## src/rtl/stream_mux_arb.sv

```systemverilog
// Stream multiplexer: CH valid/ready inputs are merged onto one registered output.
// Arbitration is round-robin or by external select, and a packet holds its grant until its last beat.
module stream_mux_arb #(
  parameter  int n    = 32,
  parameter  int CH   = 4,
  parameter  int MODE = 0,
  localparam int SW   = (CH > 1) ? $clog2(CH) : 1
) (
  input  logic            clk,
  input  logic            rst_n,
  input  logic [CH*n-1:0] in_data,
  input  logic [CH-1:0]   in_valid,
  input  logic [CH-1:0]   in_last,
  output logic [CH-1:0]   in_ready,
  input  logic [SW-1:0]   sel,
  output logic [n-1:0]    out_data,
  output logic            out_valid,
  output logic            out_last,
  output logic [SW-1:0]   out_ch,
  input  logic            out_ready
);

  typedef enum logic {IDLE = 1'b0, LOCKED = 1'b1} state_t;

  state_t        state, state_nxt;
  logic [SW-1:0] lock_ch, rr_ptr;
  logic [CH-1:0] grant;
  logic          load, xfer, xfer_last, found;
  logic [SW-1:0] xfer_ch;
  logic [n-1:0]  xfer_data;
  int            idx;

  assign load = !out_valid || out_ready;

  always_ff @(posedge clk or negedge rst_n) begin
    if (!rst_n) begin
      state   <= IDLE;
      lock_ch <= '0;
      rr_ptr  <= SW'(CH-1);
    end else begin
      state <= state_nxt;
      if (xfer) begin
        if (xfer_last) rr_ptr  <= xfer_ch;
        else           lock_ch <= xfer_ch;
      end
    end
  end

  always_comb begin
    state_nxt = state;
    if (xfer) state_nxt = xfer_last ? IDLE : LOCKED;
  end

  // A locked channel keeps its grant even while it has no valid beat.
  always_comb begin
    grant = '0;
    found = 1'b0;
    idx   = 0;
    if (state == LOCKED) begin
      for (int i = 0; i < CH; i++) grant[i] = (lock_ch == SW'(i));
    end else if (MODE != 0) begin
      for (int i = 0; i < CH; i++) grant[i] = in_valid[i] && (sel == SW'(i));
    end else begin
      for (int k = 1; k <= CH; k++) begin
        idx = (int'(rr_ptr) + k) % CH;
        if (!found && in_valid[idx]) begin
          grant[idx] = 1'b1;
          found      = 1'b1;
        end
      end
    end
  end

  assign in_ready = (rst_n && load) ? grant : '0;
  assign xfer     = |(in_valid & in_ready);

  always_comb begin
    xfer_ch   = '0;
    xfer_data = '0;
    xfer_last = 1'b0;
    for (int i = 0; i < CH; i++) begin
      if (grant[i]) begin
        xfer_ch   = SW'(i);
        xfer_data = in_data[i*n +: n];
        xfer_last = in_last[i];
      end
    end
  end

  always_ff @(posedge clk or negedge rst_n) begin
    if (!rst_n) begin
      out_valid <= 1'b0;
      out_data  <= '0;
      out_last  <= 1'b0;
      out_ch    <= '0;
    end else if (load) begin
      out_valid <= xfer;
      if (xfer) begin
        out_data <= xfer_data;
        out_last <= xfer_last;
        out_ch   <= xfer_ch;
      end
    end
  end

endmodule
```

## config.mk

```make
export PLATFORM = asap7
export DESIGN_NAME = stream_mux_arb
export DESIGN_NICKNAME = d
export VERILOG_FILES = /design/src/rtl/stream_mux_arb.sv
export SDC_FILE = /design/constraint.sdc
export NUM_CORES = 1
export LEC_CHECK = 0
export BUFFER_PORTS_ARGS = -buffer_cell BUFx2_ASAP7_75t_R
export CAP_MARGIN = 30
export CORE_ASPECT_RATIO = 0.9
export CORE_MARGIN = 1.5
export CORE_UTILIZATION = 30
export CORNER = TC
export CTS_BUF_LIST = BUFx4_ASAP7_75t_R
export DETAILED_ROUTE_END_ITERATION = 8
export PLACE_DENSITY = 0.6
export SYNTH_ARGS = -nofsm -noshare
export SYNTH_HDL_FRONTEND = slang
export SYNTH_SLANG_ARGS = --single-unit
```

## constraint.sdc

```tcl
# times in ps, capacitances in fF
create_clock -name clk -period 850 [get_ports clk]
set_input_delay 127.5 -clock clk [delete_from_list [all_inputs] [get_ports clk]]
set_output_delay 127.5 -clock clk [all_outputs]
set_load 5 [all_outputs]
```

==> results of run 1 <==
==> registers in the layout, indices dropped and copies added, names as in the netlist <==
| register | cells |
|---|---|
| lock_ch | 2 |
| out_valid | 1 |
| out_ch | 2 |
| out_data | 32 |
| rr_ptr | 2 |
| state | 1 |
| out_last | 1 |
==> worst max-delay path by stage <==
| stage | start | to | slack, ps |
|---|---|---|---|
| finish | rr_ptr[1]$_DFFE_PN1P_ | out_data[5]$_DFFE_PN0P_ | 331 |
| CTS | rr_ptr[1]$_DFFE_PN1P_ | out_data[16]$_DFFE_PN0P_ | 329 |
| global route | rr_ptr[0]$_DFFE_PN1P_ | out_data[5]$_DFFE_PN0P_ | 304 |
| floorplan | in_valid[1] | in_ready[2] | 403 |
| global placement | in_valid[3] | out_data[13]$_DFFE_PN0P_ | 276 |
| detailed placement | in_valid[3] | out_data[14]$_DFFE_PN0P_ | 271 |
==> final cells by class <==
class | instances | share of cell area [%]
clock buffers | 5 | 0.912
clock inverters | 3 | 0.365
inverters | 43 | 3.39
multi-input cells | 181 | 36.4
flip-flops and latches | 41 | 27.8
well taps | 80 | 4.17
tie cells | 41 | 3.20
repair buffers | 182 | 23.8
==> worst reg2reg max path, stage by stage, from the launching register on <==
cell	delay [ps]
DFFASRHQNx1	90
INVx2	19
OA211x2	41
OA31x2	71
AO32x1	61
AOI211x1	101
BUFx3	67
OR3x1	31
OA21x2	22
==> cell usage in the layout (no fill, tap or decap), types with 2 or more instances in the layout <==
master,instances
AND2x2,39
AND3x1,5
AND4x1,2
AO21x1,4
AO221x1,3
AO222x2,32
AO22x1,2
AOI21x1,2
BUFx2,178
BUFx3,4
BUFx4,5
DFFASRHQNx1,41
INVx1,42
INVx2,3
NAND2x1,4
NOR2x1,4
OA211x2,2
OA21x2,37
OAI21x1,3
OR3x1,32
OR4x1,2
TIEHIx1,41
==> metrics by stage <==
step / util [%] / cells / hold WS (ps) / instance area [um^2] / total power [mW]
2_1_floorplan: - / 332 / 57.9 / 41.9 / 0.398
3_3_place_gp: 42.1 / 568 / 60.1 / 55.2 / 0.449
3_5_place_dp: 42.1 / 568 / 60.3 / 55.2 / 0.451
4_1_cts: 42.6 / 576 / 60.6 / 56.0 / 0.482
5_1_grt: 42.6 / 576 / 61.8 / 56.0 / 0.499
6_report: 42.6 / 576 / 59.8 / 56.0 / 0.478
==> where the power goes <==
| group | switching [mW] | leakage [nW] | internal (mW) |
|---|---|---|---|
| clock | 0.0192 | 0.801 | 0.0118 |
| sequential | 0.0149 | 7.63 | 0.104 |
| combinational | 0.175 | 31.6 | 0.153 |
| total | 0.209 | 40.0 | 0.269 |
==> metal layers <==
metal	wire length, um	vias to the layer above	global-route usage (%)
M4	167	103	4.15
M7	0	-	0
M1	-	1423	-
M6	0	0	0
M2	486	2014	15.3
M5	103	2	3.12
M3	513	293	12.0
==> logic make-up after synthesis <==
family,count (synthesis),synth area share [%]
DFF,41,38.7
buffers and inverters,69,10.6
other,1,0.109
and+or+nand+nor,90,20.0
AOI/OAI and AO/OA,91,30.7
==> impl_metrics.toml, run 1 <==
[floorplanning]
die_area_um2 = 212
die_height_um = 14.0
die_x_um = 15.2
rows = 40
num_io_pins = 181
core-area_um2 = 131
initial_core_util_pct = 30.6

[route]
ant_nets = 0
wl_um = 1270
drc = 0
routedWlPerCell_um = 2.21
drt_iter0_markers = 97
routed_via_density = 6.66
vias = 3835
dr.pass1.iters = 4

[placement]
place_hpwl_um = 965
place_ws_ps = 271
port_buffers = 178
gp_congestion = 0.551

[worst_setup_path]
cp_num_cells = 8
slowest_delay_ps = 101
critPathCaptureType = "flop"
cp_top_family = "compound AO/OA/AOI/OAI gates"
crit_required_ps = 890
r2r_start = "rr_ptr[1]$_DFFE_PN1P_"
path_cells = "INVx2 -> OA211x2 -> OA31x2 -> AO32x1 -> AOI211x1 -> BUFx3 -> OR3x1 -> OA21x2"
timing.rr.end = "out_data[5]$_DFFE_PN0P_"
startpoint_type = "flop"
crit_buf_inv = 2
worstRegToRegCells = 8
r2r_setup_slack_ps = 331
crit_type = "reg2reg"
cp_slowest_cell = "AOI211x1"
cp_max_fo = 35
crit_arrival_ps = 560

[clock_tree]
clock-sinks = 41
clk_path_buf_depth = 2
cts_tree = "done"
clk_latency_ps = 57
cts_root_buf = "BUFx4"
numCtsBuffers = 5
post-cts-setup-buffers = 0
cts_resized = 0
htree_levels = 2
holdBufCountCts = 0
cts.clk_slew.worst_paths_ps = 25

[cells_and_area]
syn2layout_area_growth_pct = 39.3
n_fill_cell = 733
layout-drive-gt1-share_pct = 61.3
register_area_um2 = 15.5
n_antenna_cell = 0
multiInputGateArea_um2 = 20.4
nets = 636

[yosys]
synth_area_leaders = "DFFASRHQNx1 (39%), AO222x2 (14%), OA21x2 (9.4%)"
synthCells = 292
synthArstFlopShare_pct = 100
yosys_warnings = 1
synth.top_cell.area_share_pct = 38.7
synth_most_common_cell = "INVx1"
syn_area_per_cell_um2 = 0.138
yosysSeqAreaShare_pct = 38.7
synth_common_cells = "INVx1 (42), DFFASRHQNx1 (41), AND2x2 (39), OA21x2 (37)"
synth_ff_type = "DFFASRHQNx1"
yosys.cell_types.count = 30
synth_seq_cells = 41
syn_area_um2 = 40.2
synth_area_leader_cell = "DFFASRHQNx1"

[timing]
rsz0062_at_grt = "no"
setup_tns_ps = 0
hold_violations = 0
drv_slew = 0
fmax_mhz = 1930
max_slew_margin_pct = 32.9
finalClockSkew_ps = 3.91
setup_viol = 0
worst_pin_slew_ps = 215
timing.final.ws_setup_ps = 331
period_minus_slack_ps = 519
finalCritPeriodShare_pct = 61.1

[global_routing]
grt_pass1_wl_um = 1890
grt_pass1_vias = 3624
grt_max_degree = 43
grtUsageTotal_pct = 6.96
globalRouteOverflowTotal = 0

[worst_hold_path]
min_to = "out_valid$_DFFE_PN0P_"
worstHoldStart = "out_valid$_DFFE_PN0P_"
hold_path_depth = 1
hold_path_class = "reg2reg"

[power_and_ir_drop]
power.density_nw_per_um2 = 8540
p_leak_nw = 40.0
vdd_ir_drop_max_uv = 1990

[run_status]
status = "completed"

[job]
maxCapViolations = 0
Power figures use the tool's default switching activity.
==> run 2: changes to the inputs <==
--- a/config.mk
+++ b/config.mk
@@ -5,6 +5,7 @@
 export SDC_FILE = /design/constraint.sdc
 export NUM_CORES = 1
 export LEC_CHECK = 0
+export ABC_AREA = 1
 export BUFFER_PORTS_ARGS = -buffer_cell BUFx2_ASAP7_75t_R
 export CAP_MARGIN = 30
 export CORE_ASPECT_RATIO = 0.9
@@ -13,7 +14,7 @@
 export CORNER = TC
 export CTS_BUF_LIST = BUFx4_ASAP7_75t_R
 export DETAILED_ROUTE_END_ITERATION = 8
-export PLACE_DENSITY = 0.6
+export PLACE_DENSITY = 0.59
 export SYNTH_ARGS = -nofsm -noshare
 export SYNTH_HDL_FRONTEND = slang
 export SYNTH_SLANG_ARGS = --single-unit
==> constraint.sdc (replaced) <==
# times in ps, capacitances in fF
create_clock -name clk -period 430 [get_ports clk]
set_input_delay 64.5 -clock clk [delete_from_list [all_inputs] [get_ports clk]]
set_output_delay 64.5 -clock clk [all_outputs]
set_load 5 [all_outputs]
==> run 2 against run 1 <==
Non-clock buffer count grew 67. Largest cell class unchanged. Global-route usage grew 0.35 points. Hold slack lost 45 ps. Critical path type is now reg2out. The flow now finishes with violations (setup timing). Combinational power grew to 3.6 times the previous value. Final area grew 43%. Routed wire length grew 31%.
==> impl_metrics.toml, run 2 <==
[run_status]
status = "finished, violations left"
violations = "setup timing"

[timing]
hold_violations = 0
finalCritPeriodShare_pct = 104
rsz0062_at_grt = "yes"
whs_ps = 15.0
drv_slew = 0
period_minus_slack_ps = 447
timing.final.ws_setup_ps = -17.2
setup_viol = 38
worst_pin_slew_ps = 147
fmax_mhz = 2240
max_slew_margin_pct = 53.9
finalClockSkew_ps = 3.85

[cells_and_area]
largest_register = "out_data"
final_cell_area_um2 = 80.1
final_core_util_pct = 44.3
final_common_cell = "BUFx2"
largest_reg_flops = 32
n_antenna_cell = 0
mostFrequentLayoutCells = "BUFx2 (176), INVx1 (90), NAND2x1 (79), BUFx3 (51), OAI21x1 (47)"
syn2layout_area_growth_pct = 45.4
layout-drive-gt1-share_pct = 43.6
nets = 881

[worst_hold_path]
hold_path_class = "in2reg"
hold_path_depth = 2

[power_and_ir_drop]
vdd_ir_drop_max_uv = 3960
power.density_nw_per_um2 = 18200
p_leak_nw = 63.0
finalPower_mw = 1.46

[floorplanning]
initial_core_util_pct = 30.5
num_io_pins = 181
die_x_um = 17.3
die_area_um2 = 274
die_height_um = 15.9
rows = 47
core-area_um2 = 181

[placement]
place_area_um2 = 74.6
port_buffers = 178
gp_congestion = 0.575
place_ws_ps = -6.54
place_hpwl_um = 1360

[yosys]
synth_area_leaders = "DFFASRHQNx1 (28%), NAND2x1 (14%), OAI21x1 (9.9%)"
yosys_warnings = 1
synth.top_cell.area_share_pct = 28.2
synth_common_cells = "INVx1 (92), NAND2x1 (90), OAI21x1 (47), DFFASRHQNx1 (41), AND3x1 (37)"
yosysSeqAreaShare_pct = 28.2
yosys.cell_types.count = 24
synth_seq_cells = 41
syn_area_um2 = 55.1
synth_most_common_cell = "INVx1"
synthArstFlopShare_pct = 100
synth_ff_type = "DFFASRHQNx1"
synthCells = 466
syn_area_per_cell_um2 = 0.118
synth_area_leader_cell = "DFFASRHQNx1"

[clock_tree]
clk_path_buf_depth = 2
clock-sinks = 41
holdBufCountCts = 0
cts_root_buf = "BUFx4"
cts.clk_slew.worst_paths_ps = 26
numCtsBuffers = 5
clk_latency_ps = 58
cts_tree = "done"
htree_levels = 2

[worst_setup_path]
crit_arrival_ps = 383
critPathCaptureType = "output pin"
crit_required_ps = 366
cp_max_fo = 7
crit_type = "reg2out"
startpoint_type = "flop"
worstRegToRegCells = 17

[route]
routed_via_density = 6.01
drc = 0
dr.pass1.iters = 4
drt_iter0_markers = 50
wl_um = 1670
wl_m4_um = 138
dr_wl_m3_um = 756
ant_nets = 0
routedWlPerCell_um = 2.00
drt-m2-wl_um = 586
vias = 5017

[global_routing]
grt_pass1_vias = 4961
grt_pass1_wl_um = 2560
globalRouteOverflowTotal = 0
grt_max_degree = 42
grtUsageTotal_pct = 7.32

[job]
maxCapViolations = 0
run 2: logic make-up after synthesis:
| kind of cell | synth area share [%] |
|---|---|
| AO/OA/AOI/OAI | 26.4 |
| XOR/XNOR | 0.582 |
| buffers and inverters | 11.8 |
| flip-flops | 28.2 |
| other | 0.0793 |
| AND/OR/NAND/NOR | 32.9 |
run 2: stage by stage:
step,cells,TNS (ps)
3_5_place_dp,793,-78.4
3_3_place_gp,793,-7.94
5_1_grt,835,-1173
6_report,835,-334
4_1_cts,820,-486
2_1_floorplan,506,-341
run 2: final timing paths:
path                                  startpoint                       end  slack [ps]
setup / recovery           rr_ptr[0]$_DFFE_PN1P_               in_ready[1]         -17
hold / removal                         out_ready     out_valid$_DFFE_PN0P_          15
setup reg to reg           rr_ptr[0]$_DFFE_PN1P_  out_data[17]$_DFFE_PN0P_         -14
hold reg to reg            out_valid$_DFFE_PN0P_     out_valid$_DFFE_PN0P_          63
max in group asynchronous                  rst_n     rr_ptr[0]$_DFFE_PN1P_         328
min in group asynchronous                  rst_n  out_data[28]$_DFFE_PN0P_          36
run 2: layer usage:
| metal | up-vias | track usage, % | share of wire, % |
|---|---|---|---|
| M7 | - | 0 | 0 |
| M3 | 288 | 14.2 | 45 |
| M6 | 0 | 0 | 0 |
| M5 | 0 | 4.83 | 11 |
| M2 | 2608 | 14.7 | 35 |
| M1 | 1990 | - | - |
| M4 | 131 | 2.27 | 8.3 |
run 2: timing repair:
item	in CTS	in global routing
pin swaps	10	16
setup endpoints to repair	32	44
gates resized for setup	24	17
gates cloned	3	0
setup buffers	16	17
run 2: where the power goes:
| part | internal [mW] | total [mW] | switching, mW |
|---|---|---|---|
| registers | 0.188 | 0.207 | 0.0191 |
| logic | 0.515 | 1.19 | 0.674 |
| clock network | 0.0237 | 0.0638 | 0.0402 |
run 2: area by class of cell:
cell class	count	area (um^2)
fillers	987	101
multi-input cells	309	34.0
repair buffers	249	21.2
flip-flops and latches	41	15.5
inverters	93	4.13
well taps	94	2.74
tie cells	41	1.79
clock buffers	5	0.510
clock inverters	3	0.204
run 2: worst max-delay path: stages (launching register included):
cell and delay (ps):
DFFASRHQNx1 68, BUFx6f 28, XOR2x2 39, OAI21x1 17
NAND2x2 20, NOR2x2 25, BUFx6f 26, NAND3x1 17
NAND2x1 14, OAI21x1 21, NOR2x2 20, BUFx6f 26
==> run 3: changes to the inputs <==
--- a/config.mk
+++ b/config.mk
@@ -8,13 +8,14 @@
 export ABC_AREA = 1
 export BUFFER_PORTS_ARGS = -buffer_cell BUFx2_ASAP7_75t_R
 export CAP_MARGIN = 30
-export CORE_ASPECT_RATIO = 0.9
+export CORE_ASPECT_RATIO = 0.7
 export CORE_MARGIN = 1.5
 export CORE_UTILIZATION = 30
 export CORNER = TC
 export CTS_BUF_LIST = BUFx4_ASAP7_75t_R
 export DETAILED_ROUTE_END_ITERATION = 8
-export PLACE_DENSITY = 0.59
+export GPL_TIMING_DRIVEN = 0
+export PLACE_DENSITY = 0.57
 export SYNTH_ARGS = -nofsm -noshare
 export SYNTH_HDL_FRONTEND = slang
 export SYNTH_SLANG_ARGS = --single-unit
==> constraint.sdc (replaced) <==
# times in ps, capacitances in fF
create_clock -name clk -period 570 [get_ports clk]
set_input_delay 85.5 -clock clk [delete_from_list [all_inputs] [get_ports clk]]
set_output_delay 85.5 -clock clk [all_outputs]
set_load 5 [all_outputs]
==> run 3 against run 2 <==
The flow now finishes without violations. Critical path type unchanged. Highest routed layer unchanged. First-iteration DRC count increased by 54%. Clock skew grew 0.15 ps. Utilization down 3.5 points. Largest cell class unchanged. Critical path depth decreased by 1. Sequential share of layout area is 1.9 points higher. Global-route usage about the same.
==> impl_metrics.toml, run 3 (synthesized netlist as in run 2, its figures left out) <==
[run_status]
status = "completed"

[power_and_ir_drop]
p_leak_nw = 51.6
finalPower_mw = 0.982
internal_power_mw = 0.452
p_sw_mw = 0.530
switching_share_pct = 54.0
power_frac_seq_pct = 15.7
power.share.clock_pct = 5.0
p_comb_share_pct = 79.3
power.density_nw_per_um2 = 13500
vdd_ir_drop_max_uv = 3350

[worst_setup_path]
startpoint_type = "flop"
crit_type = "reg2out"
r2r_setup_slack_ps = 89
crit_start = "rr_ptr[1]$_DFFE_PN1P_"
cp-endpoint = "in_ready[1]"
r2r_start = "rr_ptr[1]$_DFFE_PN1P_"
crit_required_ps = 485
cp_max_fo = 10
critPathCaptureType = "output pin"
slowest_delay_ps = 64
cp_slowest_cell = "DFFASRHQNx1"
timing.rr.end = "out_data[27]$_DFFE_PN0P_"
crit_arrival_ps = 429
path_cells = "BUFx6f -> INVx1 -> OAI21x1 -> NAND2x1 -> NOR2x2 -> NAND3x1 -> INVx1 -> OAI21x1 -> NOR2x2 -> BUFx2"
worstRegToRegCells = 13

[floorplanning]
die_height_um = 14.3
rows = 41
core-area_um2 = 179
die_x_um = 19.2
num_io_pins = 181
die_area_um2 = 275
initial_core_util_pct = 30.8

[cells_and_area]
nets = 832
layout-drive-gt1-share_pct = 36.9
largest_reg_flops = 32
syn2layout_area_growth_pct = 32.3
n_antenna_cell = 0
final_common_cell = "BUFx2"
final_core_util_pct = 40.8
mostFrequentLayoutCells = "BUFx2 (190), INVx1 (92), NAND2x1 (90), OAI21x1 (47)"
largest_register = "out_data"

[clock_tree]
clk_path_buf_depth = 2
post-cts-setup-buffers = 0
clk_latency_ps = 57
numCtsBuffers = 5
cts_tree = "done"
cts.clk_slew.worst_paths_ps = 25
cts_resized = 0
clock-sinks = 41
holdBufCountCts = 0
htree_levels = 2
cts_root_buf = "BUFx4"

[global_routing]
grtUsageTotal_pct = 7.35
grt_pass1_vias = 4799
grt_pass1_wl_um = 2580
globalRouteOverflowTotal = 0
grt_max_degree = 43

[route]
drc = 0
routedWlPerCell_um = 2.22
dr_wl_m3_um = 709
ant_nets = 0
wl_um = 1710
dr.pass1.iters = 4
drt_iter0_markers = 77
wl_m4_um = 156
routed_via_density = 6.30
vias = 4868
drt-m2-wl_um = 713

[timing]
finalClockSkew_ps = 4.00
rsz0062_at_grt = "no"
drv_slew = 0
hold_violations = 0
worst_pin_slew_ps = 217
setup_viol = 0
setup_tns_ps = 0
period_minus_slack_ps = 515
finalCritPeriodShare_pct = 90.3
fmax_mhz = 1940
max_slew_margin_pct = 32.3

[worst_hold_path]
hold_path_class = "in2reg"

[placement]
place_hpwl_um = 1420
port_buffers = 178
gp_congestion = 0.544

[job]
maxCapViolations = 0
-- run 3: cell types whose count changed in the layout (fill, tap and decap cells not counted), sizes merged --
| cell | before | now |
|---|---|---|
| BUF | 254 | 206 |
| INV | 96 | 94 |
-- run 3: stage by stage --
stage               instance area (um^2)  hold slack [ps]  instances  worst slack, ps
floorplan                           56.9             58.8        506              123
global placement                    72.2             63.7        766             73.9
detailed placement                  72.2             65.2        766             72.0
CTS                                 73.0             38.0        773             54.2
global route                        73.0             37.2        773             31.2
finish                              73.0             39.5        773             55.5
-- run 3: power groups by stage --
stage / Sequential (mW) / Combinational (mW) / Clock [mW]
finish: 0.155 / 0.778 / 0.0487
global route: 0.156 / 0.818 / 0.0531
CTS: 0.155 / 0.783 / 0.0502
detailed placement: 0.157 / 0.781 / 0
global placement: 0.157 / 0.777 / 0
floorplan: 0.156 / 0.635 / 0
-- run 3: worst min path at each step --
stage	start	endpoint	cells after the start
5_1_grt	out_ready	out_valid$_DFFE_PN0P_	2
3_3_place_gp	out_valid$_DFFE_PN0P_	out_valid$_DFFE_PN0P_	1
6_report	out_ready	out_valid$_DFFE_PN0P_	2
2_1_floorplan	rst_n	rr_ptr[0]$_DFFE_PN1P_	0
4_1_cts	out_ready	out_valid$_DFFE_PN0P_	2
3_5_place_dp	out_valid$_DFFE_PN0P_	out_valid$_DFFE_PN0P_	1
-- run 3: layout make-up --
| cell class | instances | area (um^2) |
|---|---|---|
| flip-flops and latches | 41 | 15.5 |
| fillers | 910 | 106 |
| multi-input cells | 309 | 33.0 |
| inverters | 93 | 4.08 |
| repair buffers | 178 | 13.0 |
| clock inverters | 1 | 0.102 |
| clock buffers | 6 | 0.612 |
| well taps | 82 | 2.39 |
| tie cells | 41 | 1.79 |
| plain buffers | 22 | 2.45 |
-- run 3: critical path, delay by kind of cell (launching register included) --
| family | cells | cell delay (ps) |
|---|---|---|
| flip-flops | 1 | 64 |
| AND/OR/NAND/NOR | 4 | 113 |
| AO/OA/AOI/OAI | 2 | 77 |
| buffers and inverters | 4 | 110 |
-- run 3: routing by layer --
metal	global-route usage [%]	up-vias	share of wire [%]
M4	2.45	111	9.1
M6	0	0	0
M5	3.52	0	7.8
M3	12.9	322	41
M1	-	1892	-
M7	0	-	0
M2	17.5	2543	42
